`config.mk`:
```
export PLATFORM = asap7
export DESIGN_NAME = id_ex_stage
export DESIGN_NICKNAME = d
export VERILOG_FILES = /design/src/rtl/id_ex_stage.sv
export SDC_FILE = /design/constraint.sdc
export NUM_CORES = 1
export LEC_CHECK = 0
export BUFFER_PORTS_ARGS = -buffer_cell BUFx2_ASAP7_75t_R
export CAP_MARGIN = 20
export CORE_ASPECT_RATIO = 0.6
export CORE_UTILIZATION = 47
export CORNER = BC
export CTS_BUF_LIST = BUFx16f_ASAP7_75t_R
export CTS_CLUSTER_DIAMETER = 30
export DETAILED_ROUTE_END_ITERATION = 8
export GPL_TIMING_DRIVEN = 0
export PLACE_DENSITY = 0.86
export REMOVE_ABC_BUFFERS = 1
export SKIP_CTS_REPAIR_TIMING = 1
export SYNTH_ARGS = -nofsm -noshare
export SYNTH_HDL_FRONTEND = slang
export SYNTH_SLANG_ARGS = --single-unit
```
`constraint.sdc`:
```
# times in ps, capacitances in fF
create_clock -name clk -period 179 [get_ports clk]
set_clock_uncertainty 10 [all_clocks]
set_input_delay 17.9 -clock clk [delete_from_list [all_inputs] [get_ports clk]]
set_output_delay 17.9 -clock clk [all_outputs]
set_load 1 [all_outputs]
```
`src/rtl/id_ex_stage.sv`:
```
// ID/EX pipeline register: latches decoded operands and main-control
// signals, with stall hold, flush bubble insertion and a debug bubble counter.
//
// Ports:
//   clk, reset_n        core clock (rising edge), async active-low reset
//   stall, flush        hazard controls; flush has priority over stall
//   id_*                decoded instruction fields from ID
//   ex_*                registered copies presented to EX
//   ex_inst_function    registered id_imm_ext[5:0], function field for Alu_control
//   ex_valid            EX holds a real instruction
//   bubble_count        saturating count of flush-inserted bubbles
module id_ex_stage #(
    parameter int data_width          = 32,
    parameter int reg_addr_width      = 5,
    parameter int control_aluop_width = 3,
    parameter int bubble_count_width  = 16
) (
    input  logic                           clk,
    input  logic                           reset_n,
    input  logic                           stall,
    input  logic                           flush,
    input  logic                           id_valid,
    input  logic [data_width-1:0]          id_pc_next,
    input  logic [data_width-1:0]          id_rs_data,
    input  logic [data_width-1:0]          id_rt_data,
    input  logic [data_width-1:0]          id_imm_ext,
    input  logic [reg_addr_width-1:0]      id_rs,
    input  logic [reg_addr_width-1:0]      id_rt,
    input  logic [reg_addr_width-1:0]      id_rd,
    input  logic [4:0]                     id_shamt,
    input  logic [control_aluop_width-1:0] id_control_aluop,
    input  logic                           id_alu_src,
    input  logic                           id_reg_dst,
    input  logic                           id_mem_read,
    input  logic                           id_mem_write,
    input  logic                           id_reg_write,
    input  logic                           id_mem_to_reg,
    input  logic                           id_branch,
    output logic [data_width-1:0]          ex_pc_next,
    output logic [data_width-1:0]          ex_rs_data,
    output logic [data_width-1:0]          ex_rt_data,
    output logic [data_width-1:0]          ex_imm_ext,
    output logic [reg_addr_width-1:0]      ex_rs,
    output logic [reg_addr_width-1:0]      ex_rt,
    output logic [reg_addr_width-1:0]      ex_rd,
    output logic [4:0]                     ex_shamt,
    output logic [control_aluop_width-1:0] ex_control_aluop,
    output logic                           ex_alu_src,
    output logic                           ex_reg_dst,
    output logic                           ex_mem_read,
    output logic                           ex_mem_write,
    output logic                           ex_reg_write,
    output logic                           ex_mem_to_reg,
    output logic                           ex_branch,
    output logic [5:0]                     ex_inst_function,
    output logic                           ex_valid,
    output logic [bubble_count_width-1:0]  bubble_count
);

    localparam logic [bubble_count_width-1:0] bc_one =
        {{(bubble_count_width-1){1'b0}}, 1'b1};

    logic bc_sat;
    assign bc_sat = &bubble_count;

    // A bubble is the same all-zero state as reset: RTYPE aluop with
    // function SLL on $0, i.e. a NOP with every side effect disabled.
    always_ff @(posedge clk or negedge reset_n) begin
        if (!reset_n) begin
            ex_pc_next       <= '0;
            ex_rs_data       <= '0;
            ex_rt_data       <= '0;
            ex_imm_ext       <= '0;
            ex_rs            <= '0;
            ex_rt            <= '0;
            ex_rd            <= '0;
            ex_shamt         <= '0;
            ex_control_aluop <= '0;
            ex_alu_src       <= 1'b0;
            ex_reg_dst       <= 1'b0;
            ex_mem_read      <= 1'b0;
            ex_mem_write     <= 1'b0;
            ex_reg_write     <= 1'b0;
            ex_mem_to_reg    <= 1'b0;
            ex_branch        <= 1'b0;
            ex_inst_function <= '0;
            ex_valid         <= 1'b0;
            bubble_count     <= '0;
        end else if (flush) begin
            ex_pc_next       <= '0;
            ex_rs_data       <= '0;
            ex_rt_data       <= '0;
            ex_imm_ext       <= '0;
            ex_rs            <= '0;
            ex_rt            <= '0;
            ex_rd            <= '0;
            ex_shamt         <= '0;
            ex_control_aluop <= '0;
            ex_alu_src       <= 1'b0;
            ex_reg_dst       <= 1'b0;
            ex_mem_read      <= 1'b0;
            ex_mem_write     <= 1'b0;
            ex_reg_write     <= 1'b0;
            ex_mem_to_reg    <= 1'b0;
            ex_branch        <= 1'b0;
            ex_inst_function <= '0;
            ex_valid         <= 1'b0;
            if (!bc_sat) begin
                bubble_count <= bubble_count + bc_one;
            end
        end else if (!stall) begin
            ex_pc_next       <= id_pc_next;
            ex_rs_data       <= id_rs_data;
            ex_rt_data       <= id_rt_data;
            ex_imm_ext       <= id_imm_ext;
            ex_rs            <= id_rs;
            ex_rt            <= id_rt;
            ex_rd            <= id_rd;
            ex_shamt         <= id_shamt;
            ex_control_aluop <= id_control_aluop;
            ex_alu_src       <= id_alu_src;
            ex_reg_dst       <= id_reg_dst;
            ex_mem_read      <= id_mem_read;
            ex_mem_write     <= id_mem_write;
            ex_reg_write     <= id_reg_write;
            ex_mem_to_reg    <= id_mem_to_reg;
            ex_branch        <= id_branch;
            ex_inst_function <= id_imm_ext[5:0];
            // Invalid instructions still load; EX gates on ex_valid.
            ex_valid         <= id_valid;
        end
    end

endmodule
```
# Word level (Yosys, flattened, before mapping)
# Cells that the tools add are included.
# word_totals
output_inout_bits	181
ff_bits	181
elab_cells	60
# op_classes
n_addsub	1
eq_ne	1
reduce_logical	2
muxes	36
bitwise	1
# ops
op	n
$mux W32	8
$mux W5	8
$add A16 B1 Y16 const B	1
$mux W1	16
$reduce_and A16 Y1	1
$mux W6	2
$mux W3	2
$ne A2 B1 Y1 const B	1
$reduce_and A2 Y1	1
$not A1 Y1	1

# Logic depth before layout (Yosys ltp)
# Gate-level depths: netlist of run 1.
# logic_depth
depth_word	3
ltp_mapped	5
ltp_nobuf	4

# Worst setup path before layout of run 1
# Ideal clock, no wire load.
# synth_timing
kind	reg2reg
startpoint	reg bubble_count[1]
endpoint	reg bubble_count[11]
period_less_slack_ps	187.0
t_required_ps	154.3
stages_incl_launch_ff	5
path_slack_ps	-8.0
path_buffers	0
setup_time_ps	14.7
arrival_time_ps	162.3
cell_sequence	DFFASRHQNx1 OR4x1 OR3x2 OR3x1 XNOR2x2
# synth_between
elab_chain_cells	3
# synth_lines
element	line_no	text
start: declaration	57	output logic [bubble_count_width-1:0] bubble_count
start signal: assignment	109	bubble_count <= bubble_count + bc_one;
parallel branches: the longest is 3 deep, another holds $add A16 B1 Y16	n/a	
# Parallel ways; which one is timed is not known.
# A chain may end at the register's enable or synchronous reset.

# Worst setup path in the final report of run 1
# layout_timing
startpoint	reg bubble_count[3]
endpoint	reg bubble_count[11]
# The elaborated chain is that of the path after synthesis.

==> results of run 1 <==
## cell usage in the layout (no fill, tap or decap)
| cell type | n |
|---|---|
| OR5x1 | 1 |
| DFFASRHQNx1 | 175 |
| INVx5 | 4 |
| AO22x1 | 1 |
| AND2x2 | 320 |
| AND3x2 | 1 |
| AND4x1 | 1 |
| INVx4 | 3 |
| AND3x4 | 1 |
| AND3x1 | 1 |
| OR3x1 | 4 |
| OR4x2 | 3 |
| XNOR2x2 | 5 |
| INVx2 | 6 |
| BUFx6f | 1 |
| AOI21x1 | 3 |
| CKINVDCx16 | 1 |
| INVx6 | 1 |
| OR4x1 | 5 |
| OA211x2 | 1 |
| NOR3x1 | 1 |
| XNOR2x1 | 4 |
| OR3x2 | 2 |
| BUFx16f | 25 |
| BUFx4 | 1 |
| NAND2x1 | 2 |
| AO21x1 | 162 |
| BUFx3 | 16 |
| TIEHIx1 | 175 |
| BUFx8 | 2 |
| INVx1 | 178 |
| CKINVDCx5p33 | 1 |
| AND4x2 | 1 |
| INVx3 | 1 |
| NOR2x1 | 3 |
| BUFx2 | 652 |
## through the flow
| step | area (um^2) | util | instances |
|---|---|---|---|
| 2_1_floorplan | 129 | - | 1051 |
| 3_3_place_gp | 156 | 0.599 | 1486 |
| 3_5_place_dp | 159 | 0.610 | 1494 |
| 4_1_cts | 166 | 0.636 | 1526 |
| 5_1_grt | 191 | 0.732 | 1856 |
| 6_report | 191 | 0.732 | 1856 |
## final timing paths
kind | startpoint | to | slack, ps | cells past startpoint
max in group asynchronous | reset_n | ex_rs_data[4] | 91 | 4
hold / removal | id_imm_ext[22] | ex_imm_ext[22] | -14 | 3
setup reg to reg | bubble_count[3] | bubble_count[11] | -15 | 4
hold reg to reg | bubble_count[3] | bubble_count[3] | 34 | 1
min in group asynchronous | reset_n | ex_imm_ext[2] | 0.5 | 4
setup / recovery | bubble_count[3] | bubble_count[11] | -15 | 4
## layout make-up
class	instances	area share
Timing Repair Buffer	680	0.273
Multi-Input combinational cell	522	0.246
Clock buffer	17	0.0286
Clock inverter	15	0.00725
Tie cell	175	0.0401
Inverter	179	0.0432
Sequential cell	175	0.347
Timing Repair inverter	1	0.000611
Tap cell	92	0.0140
## metal layers
layer | wire length, um | up-vias | GRT usage
M7 | 0 | - | 0
M6 | 0 | 0 | 0
M5 | 157 | 0 | 0.0366
M4 | 667 | 203 | 0.0627
M3 | 1830 | 1267 | 0.180
M2 | 1140 | 6055 | 0.245
M1 | - | 4230 | -
## power breakdown
part	switching (mW)	internal (mW)	leakage [nW]	total, mW
sequential	0.0666	1.14	18.8	1.20
combinational	0.463	0.594	78.0	1.06
clock	0.671	0.908	6.37	1.58
## cell families after synthesis
family | count (synthesis)
and+or+nand+nor | 346
buffers and inverters | 236
AOI/OAI and AO/OA | 167
DFF | 175
xor gates and xnor gates | 9
other | 1
## critical path, cell delays in order (launching register included)
cell	delay, ps
DFFASRHQNx1	48
OR4x1	40
OR3x2	33
OR3x1	26
XNOR2x2	22
==> results.cfg, run 1 <==
[floorplanning]
fp.dieH_um = 14.6
coreArea_um2 = 261
num_io_pins = 344
dieArea_um2 = 338
die_w_um = 23.1
rows = 46
start_util = 0.480

[cells_and_area]
nets = 1914
drive_gt1_frac = 0.594
fillers = 966
multi_input_area_um2 = 47.0
regArea_um2 = 66.3
syn2layout_area_growth_pct = 52.5
n_antenna_cell = 0

[timing]
finalSetupTns_ps = -175
setup_viol = 36
slew_viol_final = 0
worst_slew_pin_slew_ps = 190
final.setup.worst_slack_ps = -14.9
whs_ps = -13.9
rsz0062_at_grt = yes
hold_violations = 11
relSlewSlack = 0.405
period_minus_slack_ps = 194
fin_crit_sh = 1.08
fmax_mhz = 5160

[setup_path]
setup.worst_path.end_class = register
crit_required_ps = 202
cp-start-kind = register
arrival_ps = 217
path_class = reg2reg
path_max_fanout = 5

[synth]
yosysSeqAreaShare = 0.530
yosys.area.top_type_share = 0.530
synth.most_common_cell = AND2x2
synth.distinct_cells = 23
ys_warn_count = 1
ys_ff_latch = 175
synth_comb_area_leader = simple AND/OR/NAND/NOR gates
synth.cell_area_um2 = 125
synthCells = 934
synth-async-reset-ratio = 1.00
synth-compound-area-share = 0.118
avgSynthCellArea_um2 = 0.134
synth_xor_area_frac = 0.0120
synth-main-ff-cell = DFFASRHQNx1
synth_top_area_cell = DFFASRHQNx1
synthSimpleGateAreaFrac = 0.244
synth_adder_area_share = 0
synth_common_cells = AND2x2, INVx1, DFFASRHQNx1
synthTopCellsByArea = DFFASRHQNx1, AND2x2, AO21x1

[power]
peakVddDrop_mv = 10.8
total_power_mw = 3.84
p_per_area_nw_per_um2 = 20100
leakagePower_nw = 103

[routing]
drc_errors = 0
via_per_inst = 6.33
dr.pass1.iters = 4
wire_per_inst_um = 2.05
vias = 11755
antenna_left = 0
drtIter0Drc = 282
wl_um = 3800

[global_route]
gr-total-overflow = 0
grt_max_degree = 73
grt_pass1_vias = 8898
grt_first_pass_wirelength_um = 4530
grtUsageTotal = 0.105

[run_status]
status = finished, violations left
failed_checks = negative hold slack, negative setup slack

[placement]
hpwl_um = 2190
port_buffers = 343
place_congestion = 0.566
pre_cts_ws_ps = -77.2

[min_path]
min_path_type = in2reg

[clocking]
cts-buffers-inserted = 17
cts.clk_slew.worst_paths_ps = 11
clock_latency_ps = 48
cts-htree-levels = 4
cts.path.max_buffers = 2
cts-root-buf = BUFx16f
cts_tree = done
cts_sinks = 175

[run]
drv_cap = 0
(Power assumes the default switching activity.)
==> inputs of run 2 (changes only) <==
- CTS_BUF_LIST: BUFx16f_ASAP7_75t_R -> not set
- clock period: 179 -> 170 ps (I/O delays scaled with it)
==> run 2 against run 1 <==
  * The run still ends with negative hold slack, negative setup slack unresolved
  * Register-to-register slack lost 7 ps
  * Clock power shrank 10%
  * Non-clock buffer count grew 14
  * Critical endpoint is now ex_pc_next[11]
  * Worst hold slack lost 19 ps
  * Core utilization grew 0.078 points
  * Die area is the same
  * Via count shrank 1.5%
  * Routed wire length shrank 1.5%
==> results.cfg, run 2 (synthesis results as in run 1) <==
[cells_and_area]
multi_input_area_um2 = 47.0
fin_util = 0.733
syn2layout_area_growth_pct = 52.7
n_antenna_cell = 0
final_cell_mix = BUFx2, AND2x2, DFFASRHQNx1, TIEHIx1, INVx1
nets = 1928
layout_commonest_cell = BUFx2
drive_gt1_frac = 0.602
regArea_um2 = 66.3
fin_area_um2 = 191
fillers = 965

[timing]
slew_viol_final = 0
rsz0062_at_grt = yes
hold_violations = 99
fmax_mhz = 4920
worst_slew_pin_slew_ps = 210
relSlewSlack = 0.343
final.setup.worst_slack_ps = -33.4
whs_ps = -32.6
setup_viol = 74
fin_crit_sh = 1.20
period_minus_slack_ps = 203

[global_route]
grt_max_degree = 73
grt_pass1_vias = 8926
grtUsageTotal = 0.105
grt_first_pass_wirelength_um = 4530
gr-total-overflow = 0

[routing]
dr.pass1.iters = 4
via_per_inst = 6.19
drc_errors = 0
wl_um = 3740
wire_per_inst_um = 2.00
vias = 11577
antenna_left = 0
drtIter0Drc = 317

[power]
leakagePower_nw = 103
internal_power_mw = 2.69
switching_power_mw = 1.21
pwr-share-clk = 0.365
p_per_area_nw_per_um2 = 20400
switching_share = 0.311
power_frac_seq = 0.323
peakVddDrop_mv = 10.2
p_comb_frac = 0.312

[floorplanning]
rows = 46
coreArea_um2 = 261
num_io_pins = 344
dieArea_um2 = 338
die_w_um = 23.1
fp.dieH_um = 14.6
start_util = 0.480

[setup_path]
critPathTopFamily = buffers and inverters
cpMostUsedCell = BUFx16f
path_max_fanout = 70
path_buf_inv = 5
cp-start-kind = input pin
crit_required_ps = 206
setup.worst_path.end_class = register
crit_chain = BUFx6f, BUFx16f, CKINVDCx16, BUFx16f, AO21x1, BUFx2, AND2x2
path_class = in2reg
critPathMaxStageDelay_ps = 28
cpMaxStageDelayCell = AO21x1
arrival_ps = 239

[clocking]
cts-buffers-inserted = 17
cts_sinks = 175
cts.clk_slew.worst_paths_ps = 15
cts_tree = done
cts-root-buf = BUFx4
cts-htree-levels = 4
clock_latency_ps = 65
cts.path.max_buffers = 2

[run]
drv_cap = 0

[placement]
port_buffers = 343
place_congestion = 0.566
place_area_um2 = 159
hpwl_um = 2190

[run_status]
failed_checks = negative hold slack, negative setup slack
status = finished, violations left

[min_path]
min_path_type = in2reg
## run 2: cell count changes in the layout (fill, tap and decap cells not counted), moves of 3 or more
cell,before,now
BUFx10,0,16
BUFx3,16,41
BUFx2,652,643
BUFx16f,25,8
BUFx12,0,3
INVx1,178,169
## run 2: layout make-up
class / count / share of cell area
flip-flops and latches: 175 / 0.347
repair buffers: 694 / 0.279
multi-input cells: 522 / 0.246
inverters: 179 / 0.0438
tie cells: 175 / 0.0400
clock buffers: 24 / 0.0244
well taps: 92 / 0.0140
clock inverters: 8 / 0.00519
repair inverters: 1 / 0.000610
## run 2: final timing paths
path | to | slack (ps) | cells past startpoint | startpoint
hold / removal | ex_rs_data[9] | -33 | 3 | id_rs_data[9]
max in group asynchronous | ex_imm_ext[14] | 82 | 6 | reset_n
min in group asynchronous | ex_imm_ext[2] | 9 | 6 | reset_n
setup / recovery | ex_pc_next[11] | -33 | 7 | stall
hold reg to reg | bubble_count[3] | 33 | 1 | bubble_count[3]
setup reg to reg | bubble_count[10] | -22 | 4 | bubble_count[3]
## run 2: worst min-delay path, cell delays in order
cell,delay [ps]
BUFx2,11
AO21x1,14
AND2x2,13
## run 2: stage by stage
| step | cells | setup TNS (ps) | power, mW | setup slack [ps] |
|---|---|---|---|---|
| finish | 1870 | -1445 | 3.90 | -33.4 |
| detailed placement | 1494 | -11837 | 2.14 | -85.3 |
| floorplan | 1051 | -31146 | 1.81 | -193 |
| CTS | 1526 | -2411 | 3.55 | -35.7 |
| global placement | 1486 | -119030 | 2.15 | -672 |
| global route | 1870 | -530 | 4.00 | -24.7 |
## run 2: power by group through the flow
stage	sequential (mW)	clock, mW	combinational, mW
4_1_cts	1.28	1.43	0.837
6_report	1.26	1.42	1.22
3_5_place_dp	1.31	0	0.833
5_1_grt	1.26	1.47	1.26
3_3_place_gp	1.31	0	0.844
2_1_floorplan	1.30	0	0.514
## run 2: metal layers
layer | up-vias | track usage | routed length, um
M6 | 0 | 0 | 0
M4 | 209 | 0.0616 | 654
M7 | - | 0 | 0
M3 | 1186 | 0.179 | 1800
M5 | 0 | 0.0371 | 164
M1 | 4258 | - | -
M2 | 5924 | 0.246 | 1120
==> inputs of run 3 (changes only) <==
- TNS_END_PERCENT: not set -> 1
==> run 3 against run 2 <==
  * The flow still finishes with violations (negative hold slack, negative setup slack)
  * Worst hold slack worse by 1.1 ps
  * Core utilization down 0.84 points
  * Setup slack improved by 7.9 ps
  * Flip-flop and latch count unchanged
  * Final cell count down 1.3%
  * First-iteration DRC count grew 6.9%
  * Sequential share of layout area rose by 0.40 points
  * Via count about the same
  * Sequential power about the same
  * Clock power is essentially flat
  * Critical endpoint is now ex_imm_ext[27]
==> results.cfg, run 3 (synthesis results as in run 1) <==
[run_status]
status = finished, violations left
failed_checks = negative hold slack, negative setup slack

[global_route]
grt_pass1_vias = 8926
grt_max_degree = 73
grt_first_pass_wirelength_um = 4530
gr-total-overflow = 0
grtUsageTotal = 0.105

[setup_path]
setup.worst_path.end_class = register
rrSetupSlack_ps = -23
cp-start-kind = input pin
r2r_cells = 4
cp-startpoint = stall
r2r_start = bubble_count[12]
arrival_ps = 231
path_class = in2reg
crit_required_ps = 205
path_max_fanout = 70
reg2reg_to = bubble_count[0]

[clocking]
cts.clk_slew.worst_paths_ps = 15
cts_sinks = 175
clock_latency_ps = 66
cts.path.max_buffers = 2
cts_tree = done
cts-buffers-inserted = 17
cts-htree-levels = 4
cts-root-buf = BUFx4

[placement]
place_area_um2 = 159
port_buffers = 343
place_congestion = 0.566
placedCellCount = 1494
hpwl_um = 2190

[floorplanning]
die_w_um = 23.1
start_util = 0.480
coreArea_um2 = 261
dieArea_um2 = 338
fp.dieH_um = 14.6
rows = 46
num_io_pins = 344

[cells_and_area]
fin_area_um2 = 189
layout_commonest_cell = BUFx2
multi_input_area_um2 = 46.9
final_cell_mix = BUFx2, AND2x2, DFFASRHQNx1, TIEHIx1, INVx1
instances_no_fill = 1846
regArea_um2 = 66.3
n_antenna_cell = 0
syn2layout_area_growth_pct = 50.9
nets = 1904
drive_gt1_frac = 0.594
fin_util = 0.724
fillers = 985

[timing]
slew_viol_final = 0
relSlewSlack = 0.388
period_minus_slack_ps = 196
fmax_mhz = 5110
whs_ps = -33.7
fin_crit_sh = 1.15
finalSetupTns_ps = -1122
final.setup.worst_slack_ps = -25.6
setup_viol = 73
hold_violations = 101
rsz0062_at_grt = yes
worst_slew_pin_slew_ps = 196

[routing]
wl_um = 3740
dr.pass1.iters = 5
drc_errors = 0
vias = 11584
drtIter0Drc = 339
wl_m3_um = 1780
wire_per_inst_um = 2.02
via_per_inst = 6.28
antenna_left = 0
route.m4.wl_um = 641
wl_m2_um = 1120

[power]
leakagePower_nw = 101
peakVddDrop_mv = 10.1
p_per_area_nw_per_um2 = 20200

[run]
drv_cap = 0

[min_path]
worstHoldEndpoint = ex_imm_ext[25]
hold_start = id_imm_ext[25]
whs_path_depth = 3
min_path_type = in2reg
## run 3: changes by cell type in the layout (fill, tap and decap cells not counted), sizes merged
cell	change
BUF	-24
## run 3: layout make-up
cell class                 instances  share of cell area
sequential                       175               0.351
inverter                         179              0.0440
timing repair inverter             1            0.000617
multi-input combinational        522               0.248
clock inverter                     8             0.00525
clock buffer                      24              0.0247
tie                              175              0.0405
tap                               92              0.0142
timing repair buffer             670               0.272
## run 3: worst max path at each step
| stage | to | slack, ps | cells past startpoint |
|---|---|---|---|
| after floorplan | ex_control_aluop[0] | -193 | 3 |
| after global placement | ex_rt[4] | -672 | 4 |
| after global routing | bubble_count[5] | -25 | 4 |
| final | ex_imm_ext[27] | -26 | 6 |
| after CTS | bubble_count[5] | -36 | 4 |
| after detailed placement | ex_imm_ext[25] | -85 | 6 |
## run 3: worst max-delay path, cell delays in order
cell,delay [ps]
BUFx6f,19
BUFx16f,26
CKINVDCx16,14
BUFx16f,20
AO21x1,30
AND2x2,16
## run 3: report_power, final
| part | internal, mW | switching [mW] |
|---|---|---|
| Sequential | 1.19 | 0.0739 |
| Combinational | 0.638 | 0.487 |
| Clock | 0.793 | 0.631 |
## run 3: metrics by stage
stage               worst slack, ps  total power, mW
floorplan                      -193             1.81
global placement               -672             2.15
detailed placement            -85.3             2.14
CTS                           -35.7             3.55
global route                  -25.3             3.91
finish                        -25.6             3.82
## run 3: layer usage
metal  GRT usage  vias up  part of all wire
M7             0        -           0.00080
M6             0        2                 0
M5        0.0371        2             0.051
M4        0.0616      218              0.17
M3         0.179     1181              0.48
M2         0.246     5970              0.30
M1             -     4211                 -
